The PDK used here is ASAP7 with modified .lib files: the timing, capacitance and power values were changed, while the .lef, .gds and wire RC files are unchanged. All results below are for the modified .lib, and differ from what the original PDK gives.

**src/rtl/stream_split.sv**
```systemverilog
// stream_split: fans one wide word of N_LINKS lanes out into N_LINKS independent
// AXI-Stream masters. Each lane has its own small FIFO, so a stalled consumer only
// drops its own words and never stalls or misaligns the other lanes.
// Optional feature macro: STREAM_SPLIT_OVF_CNT_EN adds a saturating 16-bit drop
// counter per lane; without it, ovf_count is tied to zero.
module stream_split #(
    parameter int unsigned N_LINKS    = 12,
    parameter int unsigned DATA_WIDTH = 8,
    parameter int unsigned FIFO_DEPTH = 4
) (
    input  logic                            clk,
    input  logic                            rstn,
    input  logic                            clear,
    input  logic [N_LINKS*DATA_WIDTH-1:0]   data_in,
    input  logic                            data_in_valid,
    output logic [N_LINKS*DATA_WIDTH-1:0]   M_AXIS_TDATA,
    output logic [N_LINKS-1:0]              M_AXIS_TVALID,
    input  logic [N_LINKS-1:0]              M_AXIS_TREADY,
    output logic [N_LINKS-1:0]              ovf_flag,
    output logic [N_LINKS*16-1:0]           ovf_count
);

    localparam int unsigned PtrW = $clog2(FIFO_DEPTH);
    localparam int unsigned CntW = PtrW + 1;

    for (genvar i = 0; i < N_LINKS; i++) begin : g_lane
        logic [DATA_WIDTH-1:0] mem [FIFO_DEPTH];
        logic [PtrW-1:0]       wptr_q;
        logic [PtrW-1:0]       rptr_q;
        logic [CntW-1:0]       count_q;
        logic                  ovf_flag_q;
        logic                  empty;
        logic                  full;
        logic                  pop;
        logic                  push;
        logic                  drop;

        assign empty = (count_q == '0);
        assign full  = (count_q == CntW'(FIFO_DEPTH));
        // A pop frees the slot in the same cycle, so a full lane still accepts.
        assign pop   = !empty && M_AXIS_TREADY[i];
        assign push  = data_in_valid && (!full || pop);
        assign drop  = data_in_valid && full && !pop;

        // Pointer, occupancy and sticky-flag state; clear outranks push and pop.
        always_ff @(posedge clk or negedge rstn) begin
            if (!rstn) begin
                wptr_q     <= '0;
                rptr_q     <= '0;
                count_q    <= '0;
                ovf_flag_q <= 1'b0;
            end else if (clear) begin
                wptr_q     <= '0;
                rptr_q     <= '0;
                count_q    <= '0;
                ovf_flag_q <= 1'b0;
            end else begin
                if (push) wptr_q <= wptr_q + PtrW'(1);
                if (pop)  rptr_q <= rptr_q + PtrW'(1);
                if (push && !pop)      count_q <= count_q + CntW'(1);
                else if (pop && !push) count_q <= count_q - CntW'(1);
                if (drop) ovf_flag_q <= 1'b1;
            end
        end

        // Storage array; contents need no reset because occupancy gates visibility.
        always_ff @(posedge clk) begin
            if (push && !clear) mem[wptr_q] <= data_in[i*DATA_WIDTH +: DATA_WIDTH];
        end

        assign M_AXIS_TVALID[i] = !empty;
        // Forced to zero when empty so TDATA reads 0 after reset or clear.
        assign M_AXIS_TDATA[i*DATA_WIDTH +: DATA_WIDTH] = empty ? '0 : mem[rptr_q];
        assign ovf_flag[i] = ovf_flag_q;

`ifdef STREAM_SPLIT_OVF_CNT_EN
        logic [15:0] drop_cnt_q;

        // Saturating drop counter.
        always_ff @(posedge clk or negedge rstn) begin
            if (!rstn) begin
                drop_cnt_q <= '0;
            end else if (clear) begin
                drop_cnt_q <= '0;
            end else if (drop && (drop_cnt_q != 16'hFFFF)) begin
                drop_cnt_q <= drop_cnt_q + 16'd1;
            end
        end

        assign ovf_count[i*16 +: 16] = drop_cnt_q;
`else
        assign ovf_count[i*16 +: 16] = '0;
`endif
    end

endmodule

```
**config.mk**
```make
export PLATFORM = asap7
export DESIGN_NAME = stream_split
export DESIGN_NICKNAME = d
export VERILOG_FILES = /design/src/rtl/stream_split.sv
export SDC_FILE = /design/constraint.sdc
export NUM_CORES = 1
export LEC_CHECK = 0
export ABC_CLOCK_PERIOD_IN_PS = 700
export BUFFER_PORTS_ARGS = -buffer_cell BUFx2_ASAP7_75t_R
export CORE_ASPECT_RATIO = 0.8
export CORE_UTILIZATION = 50
export CORNER = TC
export CTS_CLUSTER_DIAMETER = 8
export DETAILED_ROUTE_END_ITERATION = 7
export PLACE_DENSITY = 0.72
export SKIP_CTS_REPAIR_TIMING = 1
export SLEW_MARGIN = 20
export SYNTH_ARGS = -nofsm -noshare
export SYNTH_HDL_FRONTEND = slang
export SYNTH_SLANG_ARGS = --single-unit
export TC_NLDM_LIB_FILES = /design/modified/asap7sc7p5t_AO_RVT_TT_nldm_211120.lib /design/modified/asap7sc7p5t_INVBUF_RVT_TT_nldm_220122.lib /design/modified/asap7sc7p5t_OA_RVT_TT_nldm_211120.lib /design/modified/asap7sc7p5t_SIMPLE_RVT_TT_nldm_211120.lib /design/modified/asap7sc7p5t_SEQ_RVT_TT_nldm_220123.lib
```
**constraint.sdc**
```tcl
# times in ps, capacitances in fF
create_clock -name clk -period 700 [get_ports clk]
set_input_delay 70 -clock clk [delete_from_list [all_inputs] [get_ports clk]]
set_output_delay 70 -clock clk [all_outputs]
set_load 0.5 [all_outputs]
```
**asap7_excerpts/config.mk**
```make
# Some lines of asap7/config.mk
# A value set with ?= is a default, which the design's own settings replace.
export DONT_USE_CELLS          = *x1p*_ASAP7* *xp*_ASAP7*
export DONT_USE_CELLS          += SDF* ICG*
export MIN_ROUTING_LAYER       ?= M2
export MIN_CLK_ROUTING_LAYER   ?= M4
export MAX_ROUTING_LAYER       ?= M7
```
**asap7_excerpts/tech.lef**
```lef
# Some lines of asap7/lef/asap7_tech_1x_201209.lef
LAYER M1
  TYPE ROUTING ;
  DIRECTION VERTICAL ;
  PITCH 0.036 ;
  WIDTH 0.018 ;
END M1
LAYER M2
  TYPE ROUTING ;
  DIRECTION HORIZONTAL ;
  WIDTH 0.018 ;
  PITCH 0.045 0.036 ;
END M2
LAYER M3
  TYPE ROUTING ;
  DIRECTION VERTICAL ;
  PITCH 0.036 ;
  WIDTH 0.018 ;
END M3
LAYER M4
  TYPE ROUTING ;
  DIRECTION HORIZONTAL ;
  PITCH 0.048 ;
  WIDTH 0.024 ;
END M4
LAYER M5
  TYPE ROUTING ;
  DIRECTION VERTICAL ;
  PITCH 0.048 ;
  WIDTH 0.024 ;
END M5
LAYER M6
  TYPE ROUTING ;
  DIRECTION HORIZONTAL ;
  PITCH 0.064 ;
  WIDTH 0.032 ;
END M6
LAYER M7
  TYPE ROUTING ;
  DIRECTION VERTICAL ;
  PITCH 0.064 ;
  WIDTH 0.032 ;
  TYPE ROUTING ;
  DIRECTION VERTICAL ;
END M7
# Some lines of asap7/lef/asap7sc7p5t_28_R_1x_220121a.lef
SITE asap7sc7p5t
  CLASS CORE ;
  SIZE 0.054 BY 0.270 ;
END asap7sc7p5t
```
**asap7_excerpts/setRC.tcl**
```tcl
# Some lines of asap7/setRC.tcl
# kohm/um and fF/um, for estimates until the routed wires are extracted.
set_layer_rc -layer M2 -resistance 4.62311E-02 -capacitance 1.84542E-01
set_layer_rc -layer M3 -resistance 3.63251E-02 -capacitance 1.53955E-01
set_layer_rc -layer M4 -resistance 2.03083E-02 -capacitance 1.89434E-01
set_layer_rc -layer M5 -resistance 1.93005E-02 -capacitance 1.71593E-01
set_layer_rc -layer M6 -resistance 1.18619E-02 -capacitance 1.76146E-01
set_layer_rc -layer M7 -resistance 1.25311E-02 -capacitance 1.47030E-01
set_wire_rc -signal -resistance 3.23151E-02 -capacitance 1.73323E-01
set_wire_rc -clock -resistance 5.13971E-02 -capacitance 1.44549E-01
```
**asap7_excerpts/modified/cells.lib**
```liberty
/* modified .lib (not the original values) */
/* Excerpt of the modified library that the flow read. Cells: for some kinds of gate, the type with
   the most total area after synthesis of the first run. Some cells of the worst setup path after
   synthesis of the first run are included. Some of that path's arcs have their delay table, with
   only the index points near the path's slews and loads. Of an arc's conditions, only those that
   set its delay on the path are kept. Further tables are examples, with their first few index
   points only. Units and nominal conditions, the same in each file, are given once. Other cells,
   attributes and tables are omitted. */
/* /design/modified/asap7sc7p5t_AO_RVT_TT_nldm_211120.lib (modified) */
library (asap7sc7p5t_AO_RVT_TT_nldm_211120) {
  delay_model : table_lookup;
  capacitive_load_unit (1,ff);
  leakage_power_unit : "1pW";
  time_unit : "1ps";
  voltage_unit : "1V";
  nom_voltage : 0.7;
  lu_table_template (delay_template_7x7_x1) {
    variable_1 : input_net_transition;
    variable_2 : total_output_net_capacitance;
  }
  cell (AO21x1_ASAP7_75t_R) {
    area : 0.08748;
    leakage_power () {
      value : 60.6665;
    }
    pin (Y) {
      direction : output;
      function : "(A1 * A2) + (B)";
      max_capacitance : 46.08;
    }
    pin (A1) {
      direction : input;
      capacitance : 0.572706;
    }
    pin (A2) {
      direction : input;
      capacitance : 0.587121;
    }
    pin (B) {
      direction : input;
      capacitance : 0.587859;
    }
  }
  cell (AO33x2_ASAP7_75t_R) {
    area : 0.1458;
    pin (Y) {
      direction : output;
      function : "(A1 * A2 * A3) + (B1 * B2 * B3)";
      max_capacitance : 92.16;
      timing () {
        related_pin : "B2";
        timing_sense : positive_unate;
        timing_type : combinational;
        when : "(A1 * A2 * !A3 * B1 * B3)";
        cell_fall (delay_template_7x7_x1) {
          index_1 ("10, 20");
          index_2 ("1.44, 2.88, 5.76");
          values ( \
            "45.0769, 49.7639, 57.1709", \
            "48.2387, 52.9272, 60.3495" \
          );
        }
      }
    }
    pin (A1) {
      direction : input;
      capacitance : 0.507468;
    }
    pin (A2) {
      direction : input;
      capacitance : 0.441835;
    }
    pin (A3) {
      direction : input;
      capacitance : 0.47603;
    }
    pin (B1) {
      direction : input;
      capacitance : 0.541209;
    }
    pin (B2) {
      direction : input;
      capacitance : 0.481925;
    }
    pin (B3) {
      direction : input;
      capacitance : 0.503705;
    }
  }
}
/* /design/modified/asap7sc7p5t_INVBUF_RVT_TT_nldm_220122.lib (modified) */
library (asap7sc7p5t_INVBUF_RVT_TT_nldm_211120) {
  lu_table_template (delay_template_7x7_x1) {
    variable_1 : input_net_transition;
    variable_2 : total_output_net_capacitance;
  }
  power_lut_template (power_template_7x7_x1) {
    variable_1 : input_transition_time;
    variable_2 : total_output_net_capacitance;
  }
  cell (BUFx2_ASAP7_75t_R) {
    area : 0.0729;
    leakage_power () {
      value : 79.1271;
    }
    pin (Y) {
      direction : output;
      function : "A";
      max_capacitance : 92.16;
      internal_power () {
        related_pin : "A";
        rise_power (power_template_7x7_x1) {
          index_1 ("5, 10, 20");
          index_2 ("1.44, 2.88, 5.76");
          values ( \
            "0.106014, 0.111083, 0.115661", \
            "0.10379, 0.108439, 0.113623", \
            "0.0991622, 0.10213, 0.105459" \
          );
        }
      }
    }
    pin (A) {
      direction : input;
      capacitance : 0.65182;
    }
  }
  cell (BUFx6f_ASAP7_75t_R) {
    area : 0.1458;
    pin (Y) {
      direction : output;
      function : "A";
      max_capacitance : 184.32;
      timing () {
        related_pin : "A";
        timing_sense : positive_unate;
        timing_type : combinational;
        cell_fall (delay_template_7x7_x1) {
          index_1 ("5, 10, 20");
          index_2 ("5.76, 11.52, 23.04");
          values ( \
            "18.6474, 22.52, 29.4326", \
            "20.5343, 24.4147, 31.3379", \
            "24.1833, 28.0641, 34.9708" \
          );
        }
      }
    }
    pin (A) {
      direction : input;
      capacitance : 1.4675;
    }
  }
  cell (INVx1_ASAP7_75t_R) {
    area : 0.04374;
    leakage_power () {
      value : 18.9288;
    }
    pin (Y) {
      direction : output;
      function : "!A";
      max_capacitance : 46.08;
      timing () {
        related_pin : "A";
        timing_sense : negative_unate;
        timing_type : combinational;
        cell_fall (delay_template_7x7_x1) {
          index_1 ("20, 40, 80, 160");
          index_2 ("0.72, 1.44");
          values ( \
            "7.17533, 9.49575", \
            "9.42099, 12.654", \
            "12.3238, 16.8397", \
            "15.9881, 22.1796" \
          );
        }
      }
    }
    pin (A) {
      direction : input;
      capacitance : 0.793508;
    }
  }
}
/* /design/modified/asap7sc7p5t_OA_RVT_TT_nldm_211120.lib (modified) */
library (asap7sc7p5t_OA_RVT_TT_nldm_211120) {
  lu_table_template (delay_template_7x7_x1) {
    variable_1 : input_net_transition;
    variable_2 : total_output_net_capacitance;
  }
  cell (OA211x2_ASAP7_75t_R) {
    area : 0.11664;
    leakage_power () {
      value : 57.0406;
    }
    pin (Y) {
      direction : output;
      function : "(A1 * B * C) + (A2 * B * C)";
      max_capacitance : 92.16;
      timing () {
        related_pin : "C";
        timing_sense : positive_unate;
        timing_type : combinational;
        when : "(A1 * A2 * B)";
        cell_fall (delay_template_7x7_x1) {
          index_1 ("10, 20, 40");
          index_2 ("1.44, 2.88, 5.76");
          values ( \
            "27.0535, 29.9085, 34.4165", \
            "29.4728, 32.3247, 36.8118", \
            "34.8418, 37.6895, 42.2041" \
          );
        }
      }
    }
    pin (A1) {
      direction : input;
      capacitance : 0.697972;
    }
    pin (A2) {
      direction : input;
      capacitance : 0.739178;
    }
    pin (B) {
      direction : input;
      capacitance : 0.563151;
    }
    pin (C) {
      direction : input;
      capacitance : 0.578369;
    }
  }
  cell (OA21x2_ASAP7_75t_R) {
    area : 0.10206;
    pin (Y) {
      direction : output;
      function : "(A1 * B) + (A2 * B)";
      max_capacitance : 92.16;
      timing () {
        related_pin : "A1";
        timing_sense : positive_unate;
        timing_type : combinational;
        cell_fall (delay_template_7x7_x1) {
          index_1 ("5, 10, 20");
          index_2 ("1.44, 2.88, 5.76");
          values ( \
            "16.7014, 19.1419, 23.157", \
            "17.5818, 20.0155, 24.0367", \
            "19.3483, 21.7792, 25.8028" \
          );
        }
      }
    }
    pin (A1) {
      direction : input;
      capacitance : 0.793198;
    }
    pin (A2) {
      direction : input;
      capacitance : 0.836394;
    }
    pin (B) {
      direction : input;
      capacitance : 0.818895;
    }
  }
}
/* /design/modified/asap7sc7p5t_SIMPLE_RVT_TT_nldm_211120.lib (modified) */
library (asap7sc7p5t_SIMPLE_RVT_TT_nldm_211120) {
  lu_table_template (delay_template_7x7_x1) {
    variable_1 : input_net_transition;
    variable_2 : total_output_net_capacitance;
  }
  power_lut_template (power_template_7x7_x1) {
    variable_1 : input_transition_time;
    variable_2 : total_output_net_capacitance;
  }
  cell (AND4x1_ASAP7_75t_R) {
    area : 0.10206;
    leakage_power () {
      value : 51.5916;
    }
    pin (Y) {
      direction : output;
      function : "(A * B * C * D)";
      max_capacitance : 46.08;
      timing () {
        related_pin : "A";
        timing_sense : positive_unate;
        timing_type : combinational;
        cell_rise (delay_template_7x7_x1) {
          index_1 ("5, 10");
          index_2 ("0.72, 1.44, 2.88");
          values ( \
            "21.6613, 25.0541, 30.7955", \
            "22.5897, 26.0115, 31.7106" \
          );
        }
      }
      internal_power () {
        related_pin : "D";
        rise_power (power_template_7x7_x1) {
          index_1 ("5, 10");
          index_2 ("0.72, 1.44");
          values ( \
            "0.0478178, 0.0495109", \
            "0.0463071, 0.0479528" \
          );
        }
      }
    }
    pin (A) {
      direction : input;
      capacitance : 0.618405;
    }
    pin (B) {
      direction : input;
      capacitance : 0.574622;
    }
    pin (C) {
      direction : input;
      capacitance : 0.571276;
    }
    pin (D) {
      direction : input;
      capacitance : 0.59049;
    }
  }
  cell (FAx1_ASAP7_75t_R) {
    area : 0.20412;
    leakage_power () {
      value : 144.289;
    }
    pin (CON) {
      direction : output;
      function : "(!A * !B) + (!A * !CI) + (!B * !CI)";
      max_capacitance : 46.08;
      timing () {
        related_pin : "CI";
        timing_sense : negative_unate;
        timing_type : combinational;
        when : "(!A * B)";
        cell_rise (delay_template_7x7_x1) {
          index_1 ("10, 20");
          index_2 ("1.44, 2.88, 5.76");
          values ( \
            "15.009, 21.6387, 34.8833", \
            "16.81, 23.4307, 36.6519" \
          );
        }
      }
    }
    pin (SN) {
      direction : output;
      function : "(A * B * !CI) + (A * !B * CI) + (!A * B * CI) + (!A * !B * !CI)";
      max_capacitance : 46.08;
    }
    pin (A) {
      direction : input;
      capacitance : 2.101;
    }
    pin (B) {
      direction : input;
      capacitance : 2.29622;
    }
    pin (CI) {
      direction : input;
      capacitance : 1.71863;
    }
  }
  cell (NAND2x1_ASAP7_75t_R) {
    area : 0.08748;
    leakage_power () {
      value : 56.566;
    }
    pin (Y) {
      direction : output;
      function : "(!A) + (!B)";
      max_capacitance : 46.08;
      timing () {
        related_pin : "A";
        timing_sense : negative_unate;
        timing_type : combinational;
        cell_rise (delay_template_7x7_x1) {
          index_1 ("5, 10");
          index_2 ("0.72, 1.44");
          values ( \
            "10.3771, 13.3413", \
            "12.0925, 15.154" \
          );
        }
      }
    }
    pin (A) {
      direction : input;
      capacitance : 1.11891;
    }
    pin (B) {
      direction : input;
      capacitance : 1.11907;
    }
  }
  cell (NOR3x1_ASAP7_75t_R) {
    area : 0.16038;
    leakage_power () {
      value : 59.959;
    }
    pin (Y) {
      direction : output;
      function : "(!A * !B * !C)";
      max_capacitance : 46.08;
      timing () {
        related_pin : "A";
        timing_sense : negative_unate;
        timing_type : combinational;
        cell_rise (delay_template_7x7_x1) {
          index_1 ("5, 10");
          index_2 ("0.72, 1.44");
          values ( \
            "10.0797, 13.3662", \
            "11.5611, 14.9388" \
          );
        }
      }
    }
    pin (A) {
      direction : input;
      capacitance : 1.31584;
    }
    pin (B) {
      direction : input;
      capacitance : 1.27821;
    }
    pin (C) {
      direction : input;
      capacitance : 1.2352;
    }
  }
  cell (OR3x1_ASAP7_75t_R) {
    area : 0.08748;
    pin (Y) {
      direction : output;
      function : "(A) + (B) + (C)";
      max_capacitance : 46.08;
      timing () {
        related_pin : "C";
        timing_sense : positive_unate;
        timing_type : combinational;
        cell_fall (delay_template_7x7_x1) {
          index_1 ("10, 20, 40");
          index_2 ("1.44, 2.88");
          values ( \
            "23.523, 27.8071", \
            "25.0231, 29.2895", \
            "27.7039, 31.9998" \
          );
        }
      }
    }
    pin (A) {
      direction : input;
      capacitance : 0.857688;
    }
    pin (B) {
      direction : input;
      capacitance : 0.80194;
    }
    pin (C) {
      direction : input;
      capacitance : 0.802355;
    }
  }
  cell (OR4x1_ASAP7_75t_R) {
    area : 0.10206;
    leakage_power () {
      value : 41.7486;
    }
    pin (Y) {
      direction : output;
      function : "(A) + (B) + (C) + (D)";
      max_capacitance : 46.08;
    }
    pin (A) {
      direction : input;
      capacitance : 0.864454;
    }
    pin (B) {
      direction : input;
      capacitance : 0.80019;
    }
    pin (C) {
      direction : input;
      capacitance : 0.794277;
    }
    pin (D) {
      direction : input;
      capacitance : 0.822486;
    }
  }
  cell (TIEHIx1_ASAP7_75t_R) {
    area : 0.04374;
    leakage_power () {
      value : 0.350733;
    }
    pin (H) {
      direction : output;
      function : "1";
    }
  }
  cell (XNOR2x2_ASAP7_75t_R) {
    area : 0.16038;
    leakage_power () {
      value : 101.711;
    }
    pin (Y) {
      direction : output;
      function : "(A * B) + (!A * !B)";
      max_capacitance : 92.16;
      timing () {
        related_pin : "A";
        timing_sense : positive_unate;
        timing_type : combinational;
        when : "B";
        cell_rise (delay_template_7x7_x1) {
          index_1 ("5, 10");
          index_2 ("1.44, 2.88, 5.76");
          values ( \
            "19.4394, 22.72, 28.354", \
            "20.4643, 23.7446, 29.3796" \
          );
        }
      }
    }
    pin (A) {
      direction : input;
      capacitance : 1.06992;
    }
    pin (B) {
      direction : input;
      capacitance : 1.03438;
    }
  }
}
/* /design/modified/asap7sc7p5t_SEQ_RVT_TT_nldm_220123.lib (modified) */
library (asap7sc7p5t_SEQ_RVT_TT_nldm_220123) {
  lu_table_template (delay_template_7x7) {
    variable_1 : input_net_transition;
    variable_2 : total_output_net_capacitance;
  }
  power_lut_template (passive_power_template_7x1) {
    variable_1 : input_transition_time;
  }
  cell (DFFHQNx1_ASAP7_75t_R) {
    area : 0.2916;
    leakage_power () {
      value : 107.976;
    }
    pin (QN) {
      direction : output;
      function : "IQN";
      max_capacitance : 46.08;
      timing () {
        related_pin : "CLK";
        timing_sense : non_unate;
        timing_type : rising_edge;
        cell_rise (delay_template_7x7) {
          index_1 ("5, 10");
          index_2 ("0.72, 1.44");
          values ( \
            "37.9773, 41.9244", \
            "39.3752, 43.3267" \
          );
        }
      }
    }
    pin (CLK) {
      direction : input;
      capacitance : 0.674125;
      internal_power () {
        when : "(!D * !QN)";
        fall_power (passive_power_template_7x1) {
          index_1 ("5, 10, 20");
          values ( \
            "0.298395, 0.296611, 0.293543" \
          );
        }
      }
    }
    pin (D) {
      direction : input;
      capacitance : 0.793527;
    }
    ff (IQN,IQNN) {
      clocked_on : "CLK";
      next_state : "!D";
    }
  }
}
```
(results with the modified .lib)
# [Yosys cells after proc, flatten, opt, wreduce, memory -nomap -nowiden]
# Memories as Yosys holds them, arrays and structs flattened.
# Index checks and enable logic that the tools add are counted.
[op_classes] addsub=48 eq_ne=12 mux=144 reduce_logical=205
[ops] op="3-bit two-way mux" n=36
[ops] op="2-bit two-way mux" n=48
[ops] op="8-bit two-way mux" n=12
[ops] op="1-bit logical AND" n=84
[ops] op="2-bit nonzero test" n=36
[ops] op="1-bit zero test" n=49
[ops] op="2-bit by 1-bit adder with 2-bit output, second input constant" n=24
[ops] op="1-bit two-way mux" n=48
[ops] op="3-bit by 1-bit adder with 3-bit output, second input constant" n=12
[ops] op="3-bit equality test, second input constant" n=12
[ops] op="3-bit zero test" n=12
[ops] op="3-bit nonzero test" n=12
[ops] op="3-bit by 1-bit subtractor with 3-bit output, second input constant" n=12
[ops] op="1-bit logical OR" n=12
[totals] register_bits=96 mem_bits_rw=384 in_bits=112 n_memories=12
[memory_table] name="g_lane[0].mem" words=4 word_bits=8 rd=1 rd_ports_with_merged_regs=0 write_ports=1 line="27" rtl="logic [DATA_WIDTH-1:0] mem [FIFO_DEPTH];"
[memory_table] name="g_lane[10].mem" words=4 word_bits=8 rd=1 rd_ports_with_merged_regs=0 write_ports=1 line="27"
[memory_table] name="g_lane[11].mem" words=4 word_bits=8 rd=1 rd_ports_with_merged_regs=0 write_ports=1 line="27"
[memory_table] name="g_lane[1].mem" words=4 word_bits=8 rd=1 rd_ports_with_merged_regs=0 write_ports=1 line="27"
[memory_table] name="g_lane[2].mem" words=4 word_bits=8 rd=1 rd_ports_with_merged_regs=0 write_ports=1 line="27"
[memory_table] name="g_lane[3].mem" words=4 word_bits=8 rd=1 rd_ports_with_merged_regs=0 write_ports=1 line="27"
[memory_table] name="6 more memories"

# [Longest topological paths before layout]
# Gate-level depths: netlist of the first run.
[depth] depth_word=10 mapped_depth=12 ltp_nobuf=8

# [Worst setup path after synthesis of the first run]
# Ideal clock, no wire load.
[synth_path] path_type="in2reg" from="in data_in_valid" to="reg g_lane[10].count_q[2]" setup_time_ps=6.3 t_arrival_ps=337.1 slack_ps=356.6 cell_stages=10 cell_sequence="BUFx6f BUFx6f BUFx2 BUFx2 OA211x2 FAx1 INVx1 OR3x1 AO33x2 OA21x2"
[synth_between] elab_chain_len=4 word_cells_on_any_way=7 classes_between="2 x mux; 5 x reduce/logical"
[synth_lines] item="from (decl)" line="15" rtl="input logic data_in_valid,"
[synth_lines] item="1-bit logical AND *" line="42" rtl="assign push = data_in_valid && (!full || pop);"
[synth_lines] item="1-bit logical AND or 1-bit zero test (tied branches)" line="60, 61"
[synth_lines] item="3-bit two-way mux or 1-bit logical AND (tied branches)" line="60, 61"
[synth_lines] item="3-bit two-way mux or 3-bit nonzero test (tied branches)"
[synth_lines] item="to (signal assigned)" line="60" rtl="if (push && !pop) count_q <= count_q + CntW'(1);"
[synth_lines] item="to (signal assigned)" line="61" rtl="else if (pop && !push) count_q <= count_q - CntW'(1);"
[synth_lines] item="to (decl)" line="30" rtl="logic [CntW-1:0] count_q;"
# Mark *: on every way between the ends. The rest lies on a longest branch, timed or not.
# A chain may end at the register's enable or synchronous reset.

# [Worst setup path in the final report of the first run]
[layout_path] from="reg g_lane[0].rptr_q[1]" to="out M_AXIS_TDATA[0]"
[layout_between] elab_chain_len=2
[layout_lines] item="from (decl)" line="29" rtl="logic [PtrW-1:0] rptr_q;"
[layout_lines] item="from (signal assigned)" line="59" rtl="if (pop) rptr_q <= rptr_q + PtrW'(1);"
[layout_lines] item="memory read 4 x 8 bit"
[layout_lines] item="8-bit two-way mux" line="73" rtl="assign M_AXIS_TDATA[i*DATA_WIDTH +: DATA_WIDTH] = empty ? '0 : mem[rptr_q];"
[layout_lines] item="to (decl)" line="16" rtl="output logic [N_LINKS*DATA_WIDTH-1:0] M_AXIS_TDATA,"
# Every way passes these cells.

# [Cells and area after synthesis of the first run, for the excerpt's cell types]
[synth_cells_by_type] cell="DFFHQNx1" n=384 area_um2=111.974
[synth_cells_by_type] cell="AND4x1" n=298 area_um2=30.414
[synth_cells_by_type] cell="BUFx2" n=395 area_um2=28.796
[synth_cells_by_type] cell="OA211x2" n=217 area_um2=25.311
[synth_cells_by_type] cell="OA21x2" n=226 area_um2=23.066
[synth_cells_by_type] cell="NAND2x1" n=260 area_um2=22.745
[synth_cells_by_type] cell="INVx1" n=481 area_um2=21.039
[synth_cells_by_type] cell="AO21x1" n=221 area_um2=19.333
[synth_cells_by_type] cell="OR4x1" n=79 area_um2=8.063
[synth_cells_by_type] cell="XNOR2x2" n=33 area_um2=5.293
[synth_cells_by_type] cell="OR3x1" n=54 area_um2=4.724
[synth_cells_by_type] cell="NOR3x1" n=18 area_um2=2.887
[synth_cells_by_type] cell="BUFx6f" n=12 area_um2=1.750
[synth_cells_by_type] cell="FAx1" n=7 area_um2=1.429
[synth_cells_by_type] cell="AO33x2" n=5 area_um2=0.729
[synth_cells_by_type] cell="TIEHIx1" n=1 area_um2=0.044
[synth_cells_by_type] cell="types not in the excerpt (23)" n=485 area_um2=79.009
[synth_cells_by_type] cell="all cells" n=3176 area_um2=386.603

# [Worst setup path after synthesis of the first run, arc by arc]
# Ideal clock, no wire load.
[synth_path_start] path_type="in2reg" input_arrival_ps=70.0
[synth_arcs] cell="BUFx6f" arc="A to Y" edges="fall to fall" input_transition_ps=0.0 output_load_fF=9.92 cell_delay_ps=19.6 out_arrival_ps=89.6
[synth_arcs] cell="BUFx6f" arc="A to Y" edges="fall to fall" input_transition_ps=16.4 output_load_fF=8.18 cell_delay_ps=24.5 out_arrival_ps=114.1
[synth_arcs] cell="BUFx2" arc="A to Y" edges="fall to fall" input_transition_ps=14.5 output_load_fF=8.61 cell_delay_ps=35.9 out_arrival_ps=150.0
[synth_arcs] cell="BUFx2" arc="A to Y" edges="fall to fall" input_transition_ps=34.0 output_load_fF=6.19 cell_delay_ps=38.5 out_arrival_ps=188.5
[synth_arcs] cell="OA211x2" arc="C to Y" edges="fall to fall" input_transition_ps=26.2 output_load_fF=1.72 cell_delay_ps=31.7 out_arrival_ps=220.2
[synth_arcs] cell="FAx1" arc="CI to CON" edges="fall to rise" input_transition_ps=11.6 output_load_fF=2.80 cell_delay_ps=21.5 out_arrival_ps=241.8
[synth_arcs] cell="INVx1" arc="A to Y" edges="rise to fall" input_transition_ps=41.4 output_load_fF=0.80 cell_delay_ps=9.9 out_arrival_ps=251.7
[synth_arcs] cell="OR3x1" arc="C to Y" edges="fall to fall" input_transition_ps=10.8 output_load_fF=1.62 cell_delay_ps=24.2 out_arrival_ps=275.8
[synth_arcs] cell="AO33x2" arc="B2 to Y" edges="fall to fall" input_transition_ps=13.0 output_load_fF=0.79 cell_delay_ps=43.9 out_arrival_ps=319.8
[synth_arcs] cell="OA21x2" arc="A1 to Y" edges="fall to fall" input_transition_ps=14.8 output_load_fF=0.79 cell_delay_ps=17.3 out_arrival_ps=337.1
[synth_path_end] t_arrival_ps=337.1 required_ps=693.7 slack_ps=356.6

(results with the modified .lib)
==> out/qor.csv, run 1 <==
stage,metric,value,unit
flow_run,max cap viols,0,
routing,via count,27900,
critical_path,worst r2r dst,g_lane[2].count_q[2],
clocking,Num CTS Buffers,31,
logic_synthesis,most common cell in the netlist,INVx1,
power,Final Power,2.58,mW
critical_path,Crit path buffers/inverters,2,
clocking,worst-case clock buffer depth,3,
logic_synthesis,synthesis-stage register bit count,480,
logic_synthesis,Post-Syn Area,387,µm²
logic_synthesis,share of the synthesized area in the top cell type,0.290,
sta,Pins Over Slew Limit,0,
clocking,clock tree from TritonCTS,built,
critical_path,CP Data Required Time,630,ps
critical_path,crit-path max cell delay,107,ps
clocking,Clock Latency Late Sink,121,ps
routing,Initial DRC Count,728,
sta,minimum clock period,438,ps
routing,DRC violations left,0,
critical_path,CP max-delay cell,DFFASRHQNx1,
critical_path,cells along the critical path,BUFx3 -> NAND2x1 -> OA211x2 -> OA21x2 -> BUFx2,
critical_path,r2r worst-path depth,8,
critical_path,CP arrival,368,ps
die,Placeable Area,763,µm²
die,DIE HEIGHT,26.9,µm
die,Row Count,91,
cells_and_area,layout cell share with drive strength beyond 1,0.331,
clocking,clock root buffer,BUFx8,
routing,drt total wl,7870,µm
logic_synthesis,synth top area cells,"DFFHQNx1 (29%), DFFASRHQNx1 (9.4%), AND4x1 (7.9%)",
critical_path,CP Launch Point,g_lane[0].rptr_q[1],
sta,final worst slack,262,ps
cells_and_area,Multi-input gate area,182,µm²
global_routing,vias in the first global route,23800,
clocking,Num Clock Sinks,480,
power,Leak Pwr,164,nW
sta,Hold Worst Slack,1.95,ps
critical_path,worst setup path endpoint,M_AXIS_TDATA[0],
status,status,"complete, no violations",
sta,Setup Skew,13.6,ps
routing,Routed Antenna Nets,0,
routing,drt first pass iters,4,
routing,via/cell ratio,7.55,
global_routing,first-pass GRT wire length,12100,µm
sta,crit share post-route,0.626,
critical_path,WS Path Type,reg2out,
die,Initial Util,0.507,
place,post-DP HPWL,5250,µm
place,PortBufs,231,
die,IO Count,424,
critical_path,CP endpoint kind,output pin,
critical_path,FF-to-FF Start,g_lane[2].count_q[0],
place,# placed instances,3501,
critical_path,CP max FO,17,
sta,Final Hold Fails,0,
power,Peak VDD IR,2330,µV
critical_path,Worst path depth,5,
die,Die Area,889,µm²
sta,Final setup viols,0,
cells_and_area,Antenna diodes,0,
critical_path,Setup crit start kind,register,
clocking,"Reg clk slew, reported paths",22,ps
sta,actual slew at the worst max-slew pin,215,ps
logic_synthesis,Synth warnings,1,
cells_and_area,FF/Latch Area,148,µm²
routing,routed len/inst,2.13,µm
logic_synthesis,Post-Syn Instances,3176,
global_routing,GRT Util Overall,0.100,
global_routing,largest net degree at the start of global routing,63,
sta,Max Clk Rate,2280,MHz
logic_synthesis,ys async rst share,0.200,
cells_and_area,area grow syn2layout,7.60,%
critical_path,worst reg2reg setup slack,355,ps
power,Power Density,6190,nW/µm²
cells_and_area,Final #Nets,3558,
logic_synthesis,sequential area share after synthesis,0.384,
clocking,H-tree depth,1,
logic_synthesis,Yosys cell types,39,
sta,RSZ-0062 raised after global routing,no,
place,RD Place Congestion,0.549,
sta,setup tns final,0,ps
place,Place WS,281,ps
logic_synthesis,Commonest cells post-synth,"INVx1 (481), BUFx2 (395), DFFHQNx1 (384)",
logic_synthesis,cell taking the most area after synthesis,DFFHQNx1,
critical_path,"CP delay by family, top",flip-flops,
cells_and_area,Layout fillers,3966,
min_path,HP Class,in2reg,
sta,slew margin rel.,0.329,
cells_and_area,Final Non-Filler Cells,3690,
global_routing,grt ovf,0,
logic_synthesis,syn_area_per_cell,0.122,µm²
die,die width,33.1,µm
logic_synthesis,"Top FF cell, synth",DFFHQNx1,
-- report_power, final --
group / internal [mW] / switching [mW]
sequential: 0.645 / 0.246
combinational: 0.440 / 0.597
clock: 0.210 / 0.437
total: 1.29 / 1.28
-- worst min path at each step --
stage / startpoint / end / slack (ps) / cells past startpoint
floorplan: g_lane[0].mem[3][0] / g_lane[0].mem[3][0] / 51 / 2
global placement: g_lane[2].mem[3][3] / g_lane[2].mem[3][3] / 52 / 2
detailed placement: g_lane[10].mem[3][4] / g_lane[10].mem[3][4] / 52 / 2
CTS: data_in[76] / g_lane[9].mem[3][4] / -33 / 2
global route: M_AXIS_TREADY[7] / g_lane[7].rptr_q[0] / 0.2 / 3
finish: M_AXIS_TREADY[7] / g_lane[7].rptr_q[0] / 2 / 3
-- state kept, by name, summed over array words and instances, names as in the netlist --
signal / flops
g_lane.rptr_q: 24
g_lane.wptr_q: 24
g_lane.mem: 384
g_lane.count_q: 36
g_lane.ovf_flag_q: 12
-- cell families after synthesis --
logic type | count (synthesis) | share of synthesized area
xor gates and xnor gates | 42 | 0.0174
DFF | 480 | 0.384
adders and majority gates | 7 | 0.00370
other | 2 | 0.000226
buffers and inverters | 932 | 0.145
AOI/OAI and AO/OA | 837 | 0.230
and+or+nand+nor | 876 | 0.220
-- area by class of cell --
class                      instances  share of cell area
clock buffer                      38              0.0256
clock inverter                    18             0.00964
inverter                         482              0.0509
multi-input combinational       1762               0.438
sequential                       480               0.357
tap                              228              0.0160
tie                              288              0.0303
timing repair buffer             394              0.0730
-- layer usage --
| layer | track usage | routed length, µm |
|---|---|---|
| M2 | 0.257 | 3150 |
| M3 | 0.189 | 3630 |
| M4 | 0.0213 | 756 |
| M5 | 0.0237 | 321 |
| M6 | 0 | 3 |
| M7 | 0 | 0 |
-- placed cells by master (no fill, tap or decap), types with 54 or more instances in the layout --
cell type,instances
TIEHIx1,96
OR4x1,79
DFFASRHQNx1,96
OR3x1,54
BUFx2,361
AO21x2,96
AO21x1,221
AND4x1,298
INVx1,480
OA21x2,226
NAND2x1,260
TIELOx1,192
OA211x2,217
DFFHQNx1,384
-- metrics by stage --
stage,area [µm²],utilization
6_report,416,0.545
5_1_grt,416,0.545
4_1_cts,406,0.533
3_5_place_dp,392,0.513
3_3_place_gp,389,0.510
2_1_floorplan,399,-
-- tightest hold or removal path, cell delays in order --
cell and delay [ps]:
BUFx2 27, AOI21x1 18, NOR3x1 18
Power figures use the tool's default switching activity.
==> inputs of run 2 (changes only) <==
--- a/config.mk
+++ b/config.mk
@@ -5,14 +5,15 @@
 export SDC_FILE = /design/constraint.sdc
 export NUM_CORES = 1
 export LEC_CHECK = 0
-export ABC_CLOCK_PERIOD_IN_PS = 700
+export ABC_AREA = 1
+export ABC_CLOCK_PERIOD_IN_PS = 420
 export BUFFER_PORTS_ARGS = -buffer_cell BUFx2_ASAP7_75t_R
 export CORE_ASPECT_RATIO = 0.8
 export CORE_UTILIZATION = 50
 export CORNER = TC
 export CTS_CLUSTER_DIAMETER = 8
 export DETAILED_ROUTE_END_ITERATION = 7
-export PLACE_DENSITY = 0.72
+export PLACE_DENSITY = 0.73
 export SKIP_CTS_REPAIR_TIMING = 1
 export SLEW_MARGIN = 20
 export SYNTH_ARGS = -nofsm -noshare
==> constraint.sdc (replaced) <==
# times in ps, capacitances in fF
create_clock -name clk -period 420 [get_ports clk]
set_input_delay 42 -clock clk [delete_from_list [all_inputs] [get_ports clk]]
set_output_delay 42 -clock clk [all_outputs]
set_load 0.5 [all_outputs]
(results with the modified .lib)
==> run 2 against run 1 <==
  * Sequential share of layout area is 0.37 points higher
  * Total power is 98% higher
  * Die area down 7.2%
  * Via count is 7.5% lower
  * Core utilization increased by 3.6 points
  * Highest routed layer is now M5
==> out/qor.csv, run 2 <==
stage,metric,value,unit
status,status,"complete, no violations",
cells_and_area,Largest register FFs,384,
sta,RSZ-0062 raised after global routing,no,
logic_synthesis,cell taking the most area after synthesis,DFFHQNx1,
clocking,Num Clock Sinks,480,
cells_and_area,Final #Nets,3598,
sta,setup tns final,0,ps
logic_synthesis,Post-Syn Instances,2842,
sta,Final setup viols,0,
power,Final Power,5.09,mW
global_routing,largest net degree at the start of global routing,52,
cells_and_area,Antenna diodes,0,
power,Power Density,12400,nW/µm²
power,Comb power frac,0.475,
die,Die Area,825,µm²
place,PortBufs,231,
clocking,clock tree from TritonCTS,built,
logic_synthesis,synthesis-stage register bit count,480,
power,Psw,2.57,mW
routing,drt first pass iters,4,
flow_run,max cap viols,0,
logic_synthesis,Synth warnings,1,
sta,crit share post-route,0.924,
routing,DRC violations left,0,
die,Placeable Area,708,µm²
routing,via count,25800,
global_routing,grt ovf,0,
place,# placed instances,3235,
sta,minimum clock period,388,ps
sta,Hold Worst Slack,3.12,ps
power,Cell Int Power,2.52,mW
power,Leak Pwr,161,nW
critical_path,Setup crit start kind,register,
cells_and_area,layout cell share with drive strength beyond 1,0.346,
critical_path,FF-to-FF Start,g_lane[8].count_q[0],
die,die width,31.9,µm
sta,actual slew at the worst max-slew pin,185,ps
routing,Routed Antenna Nets,0,
clocking,H-tree depth,1,
clocking,Clock Latency Late Sink,117,ps
sta,Final Hold Fails,0,
critical_path,CP endpoint kind,output pin,
global_routing,vias in the first global route,22300,
critical_path,worst r2r dst,g_lane[8].mem[0][5],
sta,Setup Skew,13.9,ps
logic_synthesis,sequential area share after synthesis,0.416,
min_path,Hold Path Cell Cnt,6,
logic_synthesis,"Top FF cell, synth",DFFHQNx1,
routing,Initial DRC Count,481,
sta,final worst slack,31.9,ps
routing,drt total wl,7370,µm
critical_path,CP Data Required Time,378,ps
power,part of the power in the clock network,0.206,
logic_synthesis,Yosys cell types,35,
cells_and_area,area grow syn2layout,15.4,%
global_routing,first-pass GRT wire length,10900,µm
clocking,clock root buffer,BUFx8,
power,Seq pwr share,0.319,
cells_and_area,Final Non-Filler Cells,3724,
logic_synthesis,ys async rst share,0.200,
power,Peak VDD IR,4820,µV
logic_synthesis,synth top area cells,"DFFHQNx1 (31%), DFFASRHQNx1 (10%), OA21x2 (10%)",
min_path,HP Class,in2reg,
sta,slew margin rel.,0.423,
critical_path,WS Path Type,reg2out,
sta,Max Clk Rate,2580,MHz
clocking,worst-case clock buffer depth,3,
cells_and_area,Largest regs,"g_lane.mem x384, g_lane.count_q x36",
die,DIE HEIGHT,25.9,µm
place,Place WS,75.8,ps
routing,routed len/inst,1.98,µm
critical_path,r2r worst-path depth,8,
place,post-DP HPWL,5030,µm
logic_synthesis,share of the synthesized area in the top cell type,0.314,
logic_synthesis,most common cell in the netlist,DFFHQNx1,
cells_and_area,"commonest non-fill, non-tap cell in the layout",BUFx2,
sta,Pins Over Slew Limit,0,
min_path,worst hold start,M_AXIS_TREADY[0],
die,Initial Util,0.504,
place,RD Place Congestion,0.554,
global_routing,GRT Util Overall,0.0973,
logic_synthesis,syn_area_per_cell,0.126,µm²
clocking,Num CTS Buffers,30,
critical_path,CP max FO,24,
logic_synthesis,Commonest cells post-synth,"DFFHQNx1 (384), OA21x2 (356), AO21x1 (313)",
critical_path,worst reg2reg setup slack,82,ps
critical_path,CP arrival,346,ps
die,IO Count,424,
routing,via/cell ratio,6.92,
clocking,"Reg clk slew, reported paths",23,ps
power,Sw Share,0.505,
die,Row Count,88,
min_path,Hold EP,g_lane[0].ovf_flag_q,
cells_and_area,most frequent cells in the layout,"BUFx2 (660), DFFHQNx1 (384), OA21x2 (356)",
cells_and_area,Reg with most FFs,g_lane.mem,
logic_synthesis,Post-Syn Area,357,µm²
-- run 2: cell count changes after synthesis, moves of 113 or more --
cell     previous run  this run
AND4x1            298         0
BUFx2             395       282
INVx1             481       305
OA211x2           217        18
OA21x2            226       356
OAI21x1            15       182
-- run 2: final cells by class --
class | count | area [µm²]
multi-input cells | 1685 | 165
clock inverters | 16 | 3.63
tie cells | 288 | 12.6
clock buffers | 40 | 11.0
flip-flops and latches | 480 | 148
repair buffers | 688 | 50.9
fillers | 3427 | 297
inverters | 306 | 13.4
well taps | 221 | 6.44
-- run 2: worst max-delay path by stage --
stage,start,endpoint,slack [ps],depth (start not counted)
6_report,g_lane[1].rptr_q[0],M_AXIS_TDATA[12],32,5
5_1_grt,g_lane[1].rptr_q[0],M_AXIS_TDATA[12],18,5
4_1_cts,g_lane[1].rptr_q[0],M_AXIS_TDATA[12],-4,5
3_5_place_dp,data_in_valid,g_lane[3].mem[3][7],76,7
3_3_place_gp,data_in_valid,g_lane[11].mem[3][0],79,7
2_1_floorplan,g_lane[1].count_q[0],g_lane[1].count_q[2],153,9
-- run 2: logic make-up (layout without fill, tap and decap cells) --
kind of cell | after synthesis | after routing | share of synthesized area
AO/OA/AOI/OAI | 961 | 961 | 0.275
AND/OR/NAND/NOR | 696 | 696 | 0.174
buffers and inverters | 675 | 1050 | 0.121
flip-flops | 480 | 480 | 0.416
XOR/XNOR | 21 | 21 | 0.00944
adder cells (fa/ha/maj) | 7 | 7 | 0.00400
other | 2 | 288 | 0.000245
-- run 2: layer usage --
metal	GRT usage	up-vias	share of wire	wire, µm
M6	0	0	0	0
M1	-	10100	-	-
M7	0	-	0	0
M2	0.236	13800	0.37	2750
M3	0.192	1518	0.49	3600
M4	0.0247	345	0.10	747
M5	0.0235	0	0.038	283
-- run 2: power groups by stage --
stage | Sequential (mW) | Clock (mW) | Combinational [mW]
floorplan | 1.57 | 0 | 1.98
detailed placement | 1.66 | 0 | 2.29
global placement | 1.65 | 0 | 2.25
finish | 1.63 | 1.05 | 2.42
global route | 1.66 | 1.10 | 2.55
CTS | 1.63 | 1.06 | 2.30
-- run 2: worst max-delay path, stage by stage, from the launching register on --
cell,delay (ps)
DFFASRHQNx1,90
INVx2,56
NAND2x1,17
OA211x2,28
OA21x2,16
BUFx2,18
-- run 2: stage by stage --
step                area (µm²)   util
floorplan                  369      -
global placement           365  0.516
detailed placement         365  0.516
CTS                        380  0.537
global route               412  0.581
finish                     412  0.581
==> inputs of run 3 (changes only) <==
--- a/config.mk
+++ b/config.mk
@@ -14,6 +14,7 @@
 export CTS_CLUSTER_DIAMETER = 8
 export DETAILED_ROUTE_END_ITERATION = 7
 export PLACE_DENSITY = 0.73
+export RECOVER_POWER = 25
 export SKIP_CTS_REPAIR_TIMING = 1
 export SLEW_MARGIN = 20
 export SYNTH_ARGS = -nofsm -noshare
==> constraint.sdc (replaced) <==
# times in ps, capacitances in fF
create_clock -name clk -period 420 [get_ports clk]
set_input_delay 42 -clock clk [delete_from_list [all_inputs] [get_ports clk]]
set_output_delay 42 -clock clk [all_outputs]
set_load 1 [all_outputs]
(results with the modified .lib)
==> run 3 against run 2 <==
  * Total power is 0.34% lower
  * Combinational power hardly changed
  * Count of clock-buffer cells in the layout fell by 3
  * Critical path depth did not move
  * First-iteration DRC count rose by 3.5%
  * Fmax down 3.6%
  * Clock power fell by 5%
  * Largest power group unchanged
  * Highest routed layer unchanged
==> out/qor.csv, run 3 (synthesis gave the netlist of run 2 again) <==
stage,metric,value,unit
power,Leak Pwr,159,nW
min_path,worst hold start,M_AXIS_TREADY[0],
min_path,Hold Path Cell Cnt,6,
cells_and_area,Largest register FFs,384,
sta,Hold Worst Slack,7.08,ps
cells_and_area,Largest regs,"g_lane.mem x384, g_lane.count_q x36",
cells_and_area,"commonest non-fill, non-tap cell in the layout",BUFx2,
cells_and_area,Layout fillers,3491,
clocking,Num Clock Sinks,480,
clocking,Clock Latency Late Sink,113,ps
die,Initial Util,0.504,
die,die width,31.9,µm
sta,Final Hold Fails,0,
cells_and_area,post-layout util,0.578,
sta,Pins Over Slew Limit,0,
clocking,Num CTS Buffers,29,
sta,Max Clk Rate,2490,MHz
clocking,clock root buffer,BUFx8,
die,DIE HEIGHT,25.9,µm
cells_and_area,Multi-input gate area,165,µm²
power,Peak VDD IR,4720,µV
min_path,Hold EP,g_lane[0].ovf_flag_q,
sta,Final setup viols,0,
critical_path,worst r2r dst,g_lane[6].mem[0][7],
critical_path,worst reg2reg setup slack,95,ps
cells_and_area,Antenna diodes,0,
routing,Routed Antenna Nets,0,
die,Placeable Area,708,µm²
critical_path,CP Data Required Time,378,ps
power,Cell Int Power,2.48,mW
routing,DRC violations left,0,
die,IO Count,424,
sta,Setup Skew,13.0,ps
power,Sw Share,0.512,
global_routing,GRT Util Overall,0.0970,
clocking,"Reg clk slew, reported paths",30,ps
cells_and_area,most frequent cells in the layout,"BUFx2 (657), DFFHQNx1 (384), OA21x2 (356)",
sta,slew margin rel.,0.262,
global_routing,grt ovf,0,
critical_path,WS Path Type,reg2out,
min_path,HP Class,in2reg,
power,Psw,2.60,mW
clocking,worst-case clock buffer depth,3,
sta,setup tns final,0,ps
routing,drt first pass iters,4,
die,Row Count,88,
cells_and_area,FF/Latch Area,148,µm²
power,part of the power in the clock network,0.197,
power,Power Density,12400,nW/µm²
flow_run,max cap viols,0,
cells_and_area,area grow syn2layout,14.6,%
critical_path,CP arrival,360,ps
cells_and_area,layout cell share with drive strength beyond 1,0.341,
critical_path,Setup crit start kind,register,
cells_and_area,Reg with most FFs,g_lane.mem,
global_routing,largest net degree at the start of global routing,52,
sta,crit share post-route,0.958,
sta,RSZ-0062 raised after global routing,no,
cells_and_area,cell area after layout,409,µm²
routing,via/cell ratio,6.94,
power,Seq pwr share,0.321,
power,Comb power frac,0.482,
critical_path,CP endpoint kind,output pin,
place,Placed Area,365,µm²
routing,routed wl M4,768,µm
routing,via count,25700,
place,post-DP HPWL,5000,µm
sta,minimum clock period,402,ps
critical_path,CP max FO,19,
cells_and_area,Final #Nets,3584,
place,RD Place Congestion,0.554,
routing,wl on M2,2740,µm
place,PortBufs,231,
status,status,"complete, no violations",
global_routing,first-pass GRT wire length,10800,µm
critical_path,r2r worst-path depth,7,
routing,routed len/inst,1.98,µm
critical_path,FF-to-FF Start,g_lane[6].count_q[0],
die,Die Area,825,µm²
sta,actual slew at the worst max-slew pin,236,ps
routing,drt total wl,7330,µm
routing,Initial DRC Count,498,
clocking,clock tree from TritonCTS,built,
clocking,H-tree depth,1,
routing,DR WL M3,3520,µm
global_routing,vias in the first global route,22000,
run 3: cell count changes in the layout (fill, tap and decap cells not counted), moves of 3 or more:
cell and change:
BUFx16f -4, BUFx2 -3, BUFx3 -10, NAND2x1 +3
NAND2x2 -3
run 3: final cells by class:
type | count | share of cell area
clock buffers | 37 | 0.0243
clock inverters | 15 | 0.00905
inverters | 306 | 0.0328
multi-input cells | 1685 | 0.403
flip-flops and latches | 480 | 0.363
well taps | 221 | 0.0158
tie cells | 288 | 0.0308
repair buffers | 675 | 0.122
run 3: metal layers:
metal  global-route usage  share of wire  vias up
M7                      0              0        -
M6                      0              0        0
M5                 0.0244          0.040        0
M4                 0.0250           0.10      341
M3                  0.187           0.48     1568
M2                  0.239           0.37    13800
M1                      -              -    10100
run 3: critical path, cell delays in order (launching register included):
cell,delay [ps]
DFFASRHQNx1,112
INVx1,57
OA21x2,29
OA21x2,13
OA21x2,17
BUFx2,20
run 3: power by group through the flow:
stage          clock network, mW  registers (mW)  logic, mW
2_1_floorplan                  0            1.57       2.03
3_3_place_gp                   0            1.65       2.30
3_5_place_dp                   0            1.66       2.34
4_1_cts                     1.01            1.63       2.35
5_1_grt                     1.05            1.66       2.58
6_report                   0.999            1.63       2.45
run 3: per-stage QoR:
step,total power [mW],cells,worst slack [ps]
2_1_floorplan,3.60,3128,153
3_3_place_gp,3.95,3235,79.3
3_5_place_dp,4.00,3235,75.7
4_1_cts,4.99,3287,-0.251
5_1_grt,5.29,3707,1.67
6_report,5.07,3707,17.6
run 3: how the worst max path moves through the flow:
stage	cells after the start	from	to	slack [ps]
final	5	g_lane[0].rptr_q[0]	M_AXIS_TDATA[4]	18
after global routing	5	g_lane[0].rptr_q[0]	M_AXIS_TDATA[5]	2
after CTS	5	g_lane[1].rptr_q[0]	M_AXIS_TDATA[8]	-0.3
after detailed placement	7	data_in_valid	g_lane[11].mem[3][3]	76
after global placement	7	data_in_valid	g_lane[11].mem[3][0]	79
after floorplan	9	g_lane[1].count_q[0]	g_lane[1].count_q[2]	153
